==> config.mk <==
export PLATFORM = asap7
export DESIGN_NAME = vram_arbiter
export DESIGN_NICKNAME = d
export VERILOG_FILES = /design/src/rtl/vram_arbiter.sv
export SDC_FILE = /design/constraint.sdc
export NUM_CORES = 1
export LEC_CHECK = 0
export BUFFER_PORTS_ARGS = -buffer_cell BUFx2_ASAP7_75t_R
export CORE_AREA = 2 2 16.1 10.7
export CORNER = TC
export DETAILED_ROUTE_END_ITERATION = 10
export DIE_AREA = 0 0 18.1 12.7
export GPL_TIMING_DRIVEN = 0
export PLACE_DENSITY_LB_ADDON = 0.08
export SLEW_MARGIN = 20
export SYNTH_ARGS = -nofsm -noshare
export SYNTH_HDL_FRONTEND = slang
export SYNTH_SLANG_ARGS = --single-unit
==> constraint.sdc <==
# times in ps, capacitances in fF
create_clock -name clk -period 513 [get_ports clk]
set_clock_uncertainty 15 [all_clocks]
set_input_delay 51.3 -clock clk [delete_from_list [all_inputs] [get_ports clk]]
set_output_delay 51.3 -clock clk [all_outputs]
set_load 0.5 [all_outputs]
==> src/rtl/vram_arbiter.sv <==
// VRAM arbiter: one 8-bit CPU port (fixed top priority) plus NUM_RD round-robin 32-bit read ports onto a single-port RAM.
// Optional starvation guard for the read ports is enabled by defining VRAM_ARB_STARVE_GUARD_EN.
module vram_arbiter #(
    parameter int unsigned NUM_RD   = 3,
    parameter int unsigned ADDR_W   = 15,
    parameter int unsigned MAX_WAIT = 4
) (
    input  logic                     clk,
    input  logic                     reset,
    input  logic [ADDR_W+1:0]        cpu_addr,
    input  logic [1:0]               cpu_wrpattern,
    input  logic [7:0]               cpu_wrdata,
    input  logic                     cpu_write,
    input  logic                     cpu_strobe,
    output logic                     cpu_ack,
    output logic [7:0]               cpu_rddata,
    input  logic [NUM_RD*ADDR_W-1:0] rd_addr,
    input  logic [NUM_RD-1:0]        rd_strobe,
    output logic [NUM_RD-1:0]        rd_ack,
    output logic [31:0]              rd_rddata,
    output logic [ADDR_W-1:0]        ram_addr,
    output logic [31:0]              ram_wrdata,
    output logic [3:0]               ram_wrbytesel,
    output logic                     ram_write,
    input  logic [31:0]              ram_rddata
);

    localparam int unsigned PTR_W = (NUM_RD > 1) ? $clog2(NUM_RD) : 1;

    if (NUM_RD < 1 || NUM_RD > 8) begin : g_bad_num_rd
        $error("vram_arbiter: NUM_RD must be in 1..8");
    end
    if (MAX_WAIT < 1) begin : g_bad_max_wait
        $error("vram_arbiter: MAX_WAIT must be at least 1");
    end

    logic [PTR_W-1:0]  r_rr_ptr;
    logic              r_cpu_ack;
    logic [NUM_RD-1:0] r_rd_ack;
    logic [1:0]        r_byte_sel;
    logic [7:0]        r_hold;

    logic              w_hi_any;
    logic              w_lo_any;
    logic [PTR_W-1:0]  w_hi_idx;
    logic [PTR_W-1:0]  w_lo_idx;
    logic              w_rd_any;
    logic [PTR_W-1:0]  w_rd_idx;
    logic [PTR_W-1:0]  w_rr_next;
    logic [ADDR_W-1:0] w_rd_word;
    logic [NUM_RD-1:0] w_rd_gnt_vec;
    logic              w_force;
    logic              w_cpu_gnt;
    logic              w_rd_gnt;
    logic [3:0]        w_bytesel;
    logic [7:0]        w_cpu_byte;

    // Round-robin pick: lowest requester at/after the pointer, else lowest overall (wrap).
    always_comb begin
        w_hi_any = 1'b0;
        w_lo_any = 1'b0;
        w_hi_idx = '0;
        w_lo_idx = '0;
        for (int i = int'(NUM_RD) - 1; i >= 0; i--) begin
            if (rd_strobe[i]) begin
                w_lo_any = 1'b1;
                w_lo_idx = PTR_W'(i);
                if (PTR_W'(i) >= r_rr_ptr) begin
                    w_hi_any = 1'b1;
                    w_hi_idx = PTR_W'(i);
                end
            end
        end
        w_rd_any = w_lo_any;
        w_rd_idx = w_hi_any ? w_hi_idx : w_lo_idx;
    end

    always_comb begin
        w_rd_word = '0;
        for (int i = 0; i < int'(NUM_RD); i++) begin
            if (w_rd_idx == PTR_W'(i)) begin
                w_rd_word = rd_addr[i*ADDR_W +: ADDR_W];
            end
        end
    end

    assign w_rr_next = (w_rd_idx == PTR_W'(NUM_RD - 1)) ? '0 : w_rd_idx + PTR_W'(1);

`ifdef VRAM_ARB_STARVE_GUARD_EN
    localparam int unsigned WAIT_W = $clog2(MAX_WAIT + 1);

    logic [WAIT_W-1:0] r_wait_cnt;

    // Counts consecutive cycles the CPU beat a waiting read port; at the limit the read port wins once.
    assign w_force = w_rd_any && (r_wait_cnt == WAIT_W'(MAX_WAIT));

    always_ff @(posedge clk) begin
        if (reset) begin
            r_wait_cnt <= '0;
        end else if (w_rd_any && w_cpu_gnt) begin
            r_wait_cnt <= r_wait_cnt + WAIT_W'(1);
        end else begin
            r_wait_cnt <= '0;
        end
    end
`else
    assign w_force = 1'b0;
`endif

    assign w_cpu_gnt = cpu_strobe && !w_force;
    assign w_rd_gnt  = w_rd_any && !w_cpu_gnt;

    always_comb begin
        w_rd_gnt_vec = '0;
        for (int i = 0; i < int'(NUM_RD); i++) begin
            w_rd_gnt_vec[i] = w_rd_gnt && (w_rd_idx == PTR_W'(i));
        end
    end

    // Byte-lane enables indexed by {pattern, byte offset}.
    always_comb begin
        w_bytesel = 4'b0000;
        case ({cpu_wrpattern, cpu_addr[1:0]})
            4'b00_00: w_bytesel = 4'b0001;
            4'b00_01: w_bytesel = 4'b0010;
            4'b00_10: w_bytesel = 4'b0100;
            4'b00_11: w_bytesel = 4'b1000;
            4'b01_00: w_bytesel = 4'b0011;
            4'b01_01: w_bytesel = 4'b0110;
            4'b01_10: w_bytesel = 4'b1100;
            4'b01_11: w_bytesel = 4'b1001;
            4'b10_00: w_bytesel = 4'b0101;
            4'b10_01: w_bytesel = 4'b1010;
            4'b10_10: w_bytesel = 4'b0111;
            4'b10_11: w_bytesel = 4'b1110;
            4'b11_00: w_bytesel = 4'b1111;
            4'b11_01: w_bytesel = 4'b1111;
            4'b11_10: w_bytesel = 4'b1101;
            4'b11_11: w_bytesel = 4'b1011;
            default:  w_bytesel = 4'b0000;
        endcase
    end

    assign ram_addr      = w_cpu_gnt ? cpu_addr[ADDR_W+1:2] : (w_rd_gnt ? w_rd_word : '0);
    assign ram_write     = w_cpu_gnt && cpu_write;
    assign ram_wrbytesel = ram_write ? w_bytesel : 4'b0000;
    assign ram_wrdata    = {4{cpu_wrdata}};

    always_comb begin
        w_cpu_byte = ram_rddata[7:0];
        case (r_byte_sel)
            2'd0:    w_cpu_byte = ram_rddata[7:0];
            2'd1:    w_cpu_byte = ram_rddata[15:8];
            2'd2:    w_cpu_byte = ram_rddata[23:16];
            default: w_cpu_byte = ram_rddata[31:24];
        endcase
    end

    always_ff @(posedge clk) begin
        if (reset) begin
            r_rr_ptr   <= '0;
            r_cpu_ack  <= 1'b0;
            r_rd_ack   <= '0;
            r_byte_sel <= 2'b00;
            r_hold     <= 8'h00;
        end else begin
            r_cpu_ack <= w_cpu_gnt;
            r_rd_ack  <= w_rd_gnt_vec;
            if (w_cpu_gnt) begin
                r_byte_sel <= cpu_addr[1:0];
            end
            if (r_cpu_ack) begin
                r_hold <= w_cpu_byte;
            end
            if (w_rd_gnt) begin
                r_rr_ptr <= w_rr_next;
            end
        end
    end

    assign cpu_ack    = r_cpu_ack;
    assign rd_ack     = r_rd_ack;
    assign cpu_rddata = r_cpu_ack ? w_cpu_byte : r_hold;
    assign rd_rddata  = ram_rddata;

endmodule

==> results by group, run 1 <==
Finish
  • Most frequent cells in the layout: 283 x BUFx2, 29 x AND2x2, 28 x OA211x2
  • Area growth syn-to-layout: 50.6%
  • Ratio of cells with drive above 1 in the final layout: 74.8%
  • Most common cell after layout, fill and taps aside: BUFx2
  • FILL cells: 679
  • Fin nets: 625
  • # diodes: 0

Drt
  • Routed Antenna Nets: 0
  • Number of DRC markers in iteration 0: 105
  • Post-Route WL: 1350 µm
  • Avg WL per Cell: 2.35 µm
  • Iteration count of the initial detailed-routing pass: 4
  • Drc violations: 0
  • Via density: 6.61
  • Vias: 3797

Synth
  • Mapped cell area: 32.7 µm²
  • Yosys cell types: 26
  • Synth top area share: 18.9%
  • Flops & latches, synth: 16
  • Synthesized area per cell: 0.105 µm²
  • Post-synth top flop: DFFHQNx1
  • Synthesized Nets: 422
  • Ys Warns: 1
  • Largest area contributor in the synthesized netlist: BUFx2
  • Largest cells by area after synthesis: BUFx2 19%, DFFHQNx1 14%, OA211x2 10%
  • Sequential fraction of the synthesis area: 14.3%
  • Ys async rst share: 0%
  • Mapped Cells: 311

Worst setup path
  • R2R depth: 5
  • R2r endpoint: r_rr_ptr[0]
  • Critical Path RT: 447 ps
  • CP Launch Type: register
  • Data arrival, critical path: 311 ps
  • Critical Path Fanout Max: 10
  • Critical path type: reg2out
  • CP Capture Type: primary output
  • Crit path from: r_rr_ptr[0]
  • R2R Path Start: r_rr_ptr[0]
  • Reg2reg setup slack: 254 ps

Timing
  • Slew Limit Fails: 0
  • Max Freq: 2650 MHz
  • Setup TNS: 0 ps
  • Hold slack final: 16.0 ps
  • Relative slew slack: 78.0%
  • Final hold violation count: 0
  • Setup repair after global routing missed its margin: false
  • Final setup violation count: 0
  • Period Utilization, post-route: 73.5%
  • Slew @ Worst Pin: 70.4 ps
  • Clock period minus worst slack: 377 ps

Power and ir drop
  • Worst IR Drop VDD: 0.925 mV
  • Total leakage power: 40.7 nW
  • Power per standard cell area: 3180 mW/mm²

Worst hold path
  • Worst Hold End: rd_ack[2]
  • Worst min path class: in2reg
  • Hold path depth: 3
  • Hold wc startpoint: reset

Floorplanning
  • Top Ports: 207
  • Row count: 31
  • Placeable core area: 118 µm²
  • Die height: 12.7 µm
  • Die ar.: 230 µm²
  • Die Width: 18.1 µm
  • Initial Util: 27.8%

CTS
  • Htree depth: 1
  • CTS root buf: BUFx4
  • Total clock buffers created by CTS: 3
  • Worst-path clk slew: 19 ps
  • Postcts setup bufs: 0
  • CTS max path bufs: 2
  • CTS tree: built
  • Clk Latency, worst-skew pair: 50 ps
  • CTS sink cnt: 16

Flow run
  • MaxCap Viol Count: 0

Place
  • Final HPWL DP: 1200 µm
  • Port Buffers: 197
  • GPL Wtd Cong: 0.556

Global routing
  • Largest net degree at the start of global routing: 11
  • Grt ovf: 0
  • Vias in the first global route: 3632
  • GRT Total Usage: 6.74%
  • First-pass GRT wire length: 1990 µm

Outcome
  • Outcome: finished, final reports clean
-- routing by layer --
layer	track usage [%]	routed length, µm	part of all wire (%)	vias up
M4	3.85	184	14	141
M5	4.08	151	11	2
M2	14.1	500	37	1825
M7	0	0	0	-
M3	11.4	515	38	336
M1	-	-	-	1493
M6	0	0	0	0
-- timing repair --
action                                 in CTS  in global routing
hold buffers                                1                  0
gates resized for setup                     0                  0
setup endpoints to repair                   0                  0
endpoints found under the hold margin       1                  0
-- where the power goes --
| group | internal, mW | switching [mW] | total, mW | leakage (nW) |
|---|---|---|---|---|
| Combinational | 0.0574 | 0.0370 | 0.0945 | 36.8 |
| Sequential | 0.0397 | 0.00113 | 0.0409 | 3.60 |
| Clock | 0.0106 | 0.0109 | 0.0215 | 0.358 |
| Total | 0.108 | 0.0491 | 0.157 | 40.7 |
-- worst max path at each step --
| stage | to | slack [ps] | depth (start not counted) |
|---|---|---|---|
| floorplan | ram_addr[10] | 232 | 5 |
| global placement | ram_addr[6] | 184 | 8 |
| detailed placement | ram_addr[6] | 184 | 8 |
| CTS | ram_addr[12] | 136 | 6 |
| global route | ram_addr[12] | 125 | 6 |
| finish | ram_addr[12] | 136 | 6 |
-- cell type report --
type,count,area [µm²],share of cell area (%)
Clock buffer,3,0.306,0.621
Sequential cell,16,4.67,9.47
Tap cell,62,1.81,3.67
Inverter,15,0.729,1.48
Buffer,90,6.81,13.8
Timing Repair Buffer,198,14.4,29.3
Multi-Input combinational cell,190,20.5,41.6
-- cells in the mapped netlist, types with 2 or more instances --
| library cell | count |
|---|---|
| BUFx6f | 3 |
| AO21x1 | 25 |
| INVx1 | 11 |
| BUFx3 | 2 |
| AND2x2 | 29 |
| BUFx2 | 85 |
| INVx2 | 3 |
| AO22x1 | 6 |
| AO22x2 | 8 |
| OR4x1 | 15 |
| AO32x1 | 2 |
| AOI21x1 | 2 |
| OA21x2 | 11 |
| NAND2x1 | 11 |
| OA211x2 | 28 |
| OR3x1 | 18 |
| DFFHQNx1 | 16 |
| OR2x2 | 2 |
| AO221x1 | 15 |
| AND3x1 | 4 |
| AO222x2 | 8 |
| NOR2x1 | 3 |
-- logic make-up after synthesis --
logic type,after synthesis,synth area share [%]
and+or+nand+nor,83,23.1
AOI/OAI and AO/OA,107,39.6
buffers and inverters,105,23.0
DFF,16,14.3
-- stage by stage --
stage          area, µm²  worst slack [ps]  cells  power, mW  util [%]
6_report            49.3               136    574      0.157      41.9
5_1_grt             49.3               125    574      0.164      41.9
4_1_cts             49.3               136    574      0.159      41.9
3_5_place_dp        48.9               184    570      0.137      41.6
3_3_place_gp        48.9               184    570      0.137      41.6
2_1_floorplan       32.7               232    311     0.0987         -
-- registers in the layout, indices dropped and copies added, names as in the netlist --
| register | cells |
|---|---|
| r_rr_ptr | 2 |
| r_byte_sel | 2 |
| rd_ack | 3 |
| r_hold | 8 |
| cpu_ack | 1 |
-- critical path, stage by stage, from the launching register on --
cell and delay [ps]:
DFFHQNx1 68, INVx2 25, AO21x1 42, BUFx2 41, AO221x1 36, AO22x2 27, BUFx2 18
Power figures use the tool's default switching activity.
==> run 2, diff against run 1 <==
Clock period 513 ps to 365 ps, I/O delays scaled along.
==> results by group, run 2 (same netlist as run 1, synthesis figures left out) <==
Drt
  • Vias: 3812 (was 3797)
  • M4 WL: 181 µm (was 184 µm)
  • Post-Route WL: 1350 µm (unchanged)
  • Avg WL per Cell: 2.35 µm (about the same)
  • Number of DRC markers in iteration 0: 80 (was 105)
  • Routed M2 length: 503 µm (was 500 µm)
  • Iteration count of the initial detailed-routing pass: 4 (unchanged)
  • Routed Antenna Nets: 0 (unchanged)
  • M3 WL: 515 µm (unchanged)
  • Via density: 6.62 (was 6.61)
  • Drc violations: 0 (unchanged)

Worst setup path
  • R2R Path Start: r_rr_ptr[1] (was r_rr_ptr[0])
  • Data arrival, critical path: 302 ps (was 311 ps)
  • Critical path type: reg2out (unchanged)
  • Critical Path Fanout Max: 10 (unchanged)
  • R2R depth: 6 (was 5)
  • Critical Path RT: 314 ps (was 447 ps)
  • CP Launch Type: register (unchanged)
  • Crit path from: r_rr_ptr[0] (unchanged)
  • R2r endpoint: r_rr_ptr[0] (unchanged)
  • CP Capture Type: primary output (unchanged)
  • Reg2reg setup slack: 118 ps (was 254 ps)

Power and ir drop
  • Worst IR Drop VDD: 1.30 mV (was 0.925 mV)
  • Total leakage power: 41.1 nW (was 40.7 nW)
  • Power per standard cell area: 4480 mW/mm² (was 3180 mW/mm²)

Timing
  • Clock period minus worst slack: 354 ps
  • Slew @ Worst Pin: 70.5 ps (was 70.4 ps)
  • Final setup margin: 11.3 ps (was 136 ps)
  • Relative slew slack: 78.0% (about the same)
  • Period Utilization, post-route: 96.9%
  • Slew Limit Fails: 0 (unchanged)
  • Final hold violation count: 0 (unchanged)
  • Final setup violation count: 0 (unchanged)
  • Setup TNS: 0 ps (unchanged)
  • Hold slack final: 1.23 ps (was 16.0 ps)
  • Max Freq: 2830 MHz
  • Setup repair after global routing missed its margin: false (unchanged)

Finish
  • Final core utilization: 42.1% (was 41.9%)
  • FILL cells: 679 (unchanged)
  • Most frequent cells in the layout: 282 x BUFx2, 29 x AND2x2, 28 x OA211x2 (was 283 x BUFx2, 29 x AND2x2, 28 x OA211x2)
  • Area growth syn-to-layout: 51.3% (was 50.6%)
  • Most common cell after layout, fill and taps aside: BUFx2 (unchanged)
  • # diodes: 0 (unchanged)
  • Biggest register: r_hold (unchanged)
  • Number of flip-flops in the largest register: 8 (unchanged)
  • Fin nets: 627 (was 625)
  • Ratio of cells with drive above 1 in the final layout: 75.1% (was 74.8%)

Worst hold path
  • Hold wc startpoint: reset (unchanged)
  • Hold path depth: 3 (unchanged)
  • Worst Hold End: rd_ack[2] (unchanged)
  • Worst min path class: in2reg (unchanged)

Floorplanning
  • Top Ports: 207 (unchanged)
  • Die height: 12.7 µm (unchanged)
  • Placeable core area: 118 µm² (unchanged)
  • Die ar.: 230 µm² (unchanged)
  • Initial Util: 27.8% (unchanged)
  • Row count: 31 (unchanged)
  • Die Width: 18.1 µm (unchanged)

CTS
  • Htree depth: 1 (unchanged)
  • CTS sink cnt: 16 (unchanged)
  • Total clock buffers created by CTS: 3 (unchanged)
  • Worst-path clk slew: 19 ps (about the same)
  • CTS tree: built (unchanged)
  • Clk Latency, worst-skew pair: 50 ps (about the same)
  • CTS max path bufs: 2 (unchanged)
  • CTS root buf: BUFx4 (unchanged)

Global routing
  • First-pass GRT wire length: 1990 µm (unchanged)
  • GRT Total Usage: 6.74% (unchanged)
  • Vias in the first global route: 3632 (unchanged)
  • Largest net degree at the start of global routing: 11 (unchanged)
  • Grt ovf: 0 (unchanged)

Outcome
  • Outcome: finished, final reports clean (unchanged)

Flow run
  • MaxCap Viol Count: 0 (unchanged)

Place
  • Port Buffers: 197 (unchanged)
  • Place WS: 59.9 ps (was 184 ps)
  • Final HPWL DP: 1200 µm (unchanged)
  • GPL Wtd Cong: 0.556 (unchanged)
==> run 2: cell type report <==
cell class                 count  area [µm²]  area share (%)
buffer                        90        6.85            13.8
multi-input combinational    190        20.5            41.5
timing repair buffer         200        14.6            29.5
tap                           62        1.81            3.65
clock buffer                   3       0.306           0.619
inverter                      15       0.729            1.47
sequential                    16        4.67            9.43
==> run 2: stage by stage <==
step	cells	power, mW	cell area (µm²)
6_report	576	0.222	49.5
5_1_grt	576	0.232	49.5
4_1_cts	574	0.223	49.3
3_5_place_dp	570	0.193	48.9
3_3_place_gp	570	0.193	48.9
2_1_floorplan	311	0.139	32.7
==> run 2: worst max-delay path by stage <==
stage | end | slack [ps] | cells after the start
global route | ram_addr[5] | 4 | 6
finish | ram_addr[11] | 11 | 6
global placement | ram_addr[12] | 58 | 6
CTS | ram_addr[12] | 3 | 6
detailed placement | ram_addr[12] | 60 | 6
floorplan | ram_addr[10] | 99 | 5
==> run 2: timing repair <==
| action | CTS | global route |
|---|---|---|
| setup endpoints to repair | 0 | 9 |
| setup buffers | 0 | 2 |
| gates resized for setup | 0 | 3 |
| endpoints found under the hold margin | 2 | 0 |
| hold buffers | 1 | 0 |
==> run 2: worst max-delay path: stages (launching register included) <==
cell and delay [ps]:
DFFHQNx1 68, INVx2 25, BUFx2 37, OR4x1 39, OA211x2 36, AO22x2 26, BUFx2 19
==> run 2: report_power, final <==
group	internal (mW)	switching, mW	leakage [nW]
logic	0.0816	0.0523	37.1
clock network	0.0149	0.0153	0.358
registers	0.0559	0.00159	3.60
==> run 2: per-layer routing <==
metal | part of all wire [%] | vias to the layer above | track usage, %
M3 | 38 | 336 | 11.4
M6 | 0 | 0 | 0
M1 | - | 1497 | -
M4 | 13 | 139 | 3.85
M2 | 37 | 1838 | 14.1
M7 | 0 | - | 0
M5 | 11 | 2 | 4.08
==> run 3, diff against run 2 <==
Settings changed: CORE_AREA 2 2 16.1 10.7 to 1 1 15.1 9.7, DIE_AREA 0 0 18.1 12.7 to 0 0 16.1 10.7.
==> results by group, run 3 (same netlist as run 1, synthesis figures left out) <==
Power and ir drop
  • Worst IR Drop VDD: 1.36 mV (was 1.30 mV)
  • Power per standard cell area: 4590 mW/mm² (was 4480 mW/mm²)
  • Total chip power: 0.228 mW (was 0.222 mW)
  • Total leakage power: 41.2 nW (was 41.1 nW)

Place
  • Port Buffers: 197 (unchanged)
  • Placed inst area: 48.9 µm² (unchanged)
  • GPL Wtd Cong: 0.566 (was 0.556)
  • Final HPWL DP: 1020 µm (was 1200 µm)

Worst setup path
  • Critical Path Fanout Max: 10 (unchanged)
  • Critical Path RT: 314 ps (about the same)
  • CP Capture Type: primary output (unchanged)
  • CP Launch Type: register (unchanged)
  • Cells along the critical path: BUFx3 -> AO221x2 -> BUFx4f -> AO221x1 -> AO22x2 -> BUFx2 (was INVx2 -> BUFx2 -> OR4x1 -> OA211x2 -> AO22x2 -> BUFx2)
  • Worst path bufs/invs: 3 (unchanged)
  • Critical path type: reg2out (unchanged)
  • Max incr delay on CP: 66 ps (was 68 ps)
  • Data arrival, critical path: 305 ps (was 302 ps)
  • Worst path slowest cell: DFFHQNx1 (unchanged)
  • Crit-path leading delay family: compound AO/OA/AOI/OAI gates (was buffers and inverters)

Timing
  • Relative slew slack: 81.1% (was 78.0%)
  • Final hold violation count: 0 (unchanged)
  • Setup TNS: 0 ps (unchanged)
  • Max Freq: 2800 MHz (was 2830 MHz)
  • Slew @ Worst Pin: 60.4 ps (was 70.5 ps)
  • Hold slack final: 10.3 ps (was 1.23 ps)
  • Final setup violation count: 0 (unchanged)
  • Clock period minus worst slack: 357 ps (was 354 ps)
  • Slew Limit Fails: 0 (unchanged)
  • Period Utilization, post-route: 97.8% (was 96.9%)
  • Setup repair after global routing missed its margin: false (unchanged)

CTS
  • Total clock buffers created by CTS: 3 (unchanged)
  • CTS root buf: BUFx4 (unchanged)
  • CTS sink cnt: 16 (unchanged)
  • CTS max path bufs: 2 (unchanged)
  • CTS tree: built (unchanged)
  • Htree depth: 1 (unchanged)
  • Worst-path clk slew: 20 ps (was 19 ps)
  • Clk Latency, worst-skew pair: 50 ps (about the same)

Drt
  • Iteration count of the initial detailed-routing pass: 4 (unchanged)
  • Post-Route WL: 1170 µm (was 1350 µm)
  • Via density: 6.63 (was 6.62)
  • Routed M2 length: 502 µm (was 503 µm)
  • Routed Antenna Nets: 0 (unchanged)
  • M4 WL: 133 µm (was 181 µm)
  • Vias: 3827 (was 3812)
  • Number of DRC markers in iteration 0: 88 (was 80)
  • Drc violations: 0 (unchanged)
  • M3 WL: 439 µm (was 515 µm)
  • Avg WL per Cell: 2.03 µm (was 2.35 µm)

Floorplanning
  • Die Width: 16.1 µm (was 18.1 µm)
  • Die height: 10.7 µm (was 12.7 µm)
  • Placeable core area: 118 µm² (unchanged)
  • Initial Util: 27.8% (unchanged)
  • Top Ports: 207 (unchanged)
  • Die ar.: 172 µm² (was 230 µm²)
  • Row count: 31 (unchanged)

Global routing
  • Largest net degree at the start of global routing: 11 (unchanged)
  • Vias in the first global route: 3678 (was 3632)
  • GRT Total Usage: 7.79% (was 6.74%)
  • First-pass GRT wire length: 1740 µm (was 1990 µm)
  • Grt ovf: 0 (unchanged)

Finish
  • Area growth syn-to-layout: 51.6% (was 51.3%)
  • Post-route cell area: 49.6 µm² (was 49.5 µm²)
  • Ratio of cells with drive above 1 in the final layout: 75.0% (was 75.1%)
  • # diodes: 0 (unchanged)
  • Most common cell after layout, fill and taps aside: BUFx2 (unchanged)
  • Fin nets: 627 (unchanged)
  • Most frequent cells in the layout: 283 x BUFx2, 29 x AND2x2, 28 x OA211x2 (was 282 x BUFx2, 29 x AND2x2, 28 x OA211x2)
  • FILL cells: 672 (was 679)
  • Final core utilization: 42.2% (was 42.1%)
  • Number of flip-flops in the largest register: 8 (unchanged)
  • Biggest register: r_hold (unchanged)

Outcome
  • Outcome: finished, final reports clean (unchanged)

Worst hold path
  • Worst min path class: in2reg (unchanged)

Flow run
  • MaxCap Viol Count: 0 (unchanged)
run 3: changes by cell type in the layout (fill, tap and decap cells not counted):
cell    change
AO21x1      +1
AO21x2      -1
BUFx2       +1
BUFx3       -1
BUFx4f      +1
run 3: timing repair:
item | in CTS | in global routing
endpoints found under the hold margin | 2 | 0
gates resized for setup | 0 | 2
endpoints found under the setup margin | 0 | 9
setup buffers | 0 | 1
hold buffers | 2 | 0
run 3: per-layer routing:
| metal | GRT usage, % | part of all wire, % |
|---|---|---|
| M4 | 3.69 | 11 |
| M3 | 12.4 | 37 |
| M6 | 0 | 0 |
| M7 | 0 | 0 |
| M2 | 18.9 | 43 |
| M5 | 3.42 | 8.2 |
run 3: worst min-delay path: cells and delay by family:
family                 cells  cell delay, ps
buffers and inverters      3              38
and+or+nand+nor            1              15
run 3: final cells by class:
type	count	area [µm²]	share of cell area, %
multi-input combinational	190	20.5	41.4
sequential	16	4.67	9.41
clock buffer	4	0.423	0.853
buffer	90	6.85	13.8
timing repair buffer	200	14.6	29.4
inverter	15	0.729	1.47
tap	62	1.81	3.65
run 3: final timing paths:
path | from | endpoint | slack, ps | cells past startpoint
min reg2reg | r_hold[7] | r_hold[7] | 66 | 2
max reg2reg | r_rr_ptr[0] | r_rr_ptr[0] | 114 | 5
min | reset | rd_ack[1] | 10 | 4
max | r_rr_ptr[0] | ram_addr[11] | 8 | 6
run 3: through the flow:
stage | setup WS [ps] | instances
2_1_floorplan | 98.8 | 311
5_1_grt | 0.655 | 577
3_3_place_gp | 62.0 | 570
4_1_cts | 2.44 | 576
6_report | 8.20 | 577
3_5_place_dp | 61.7 | 570
run 3: power by group:
part | leakage (nW) | switching (mW) | internal [mW]
Sequential | 3.60 | 0.00157 | 0.0558
Clock | 0.495 | 0.0170 | 0.0199
Combinational | 37.1 | 0.0522 | 0.0814
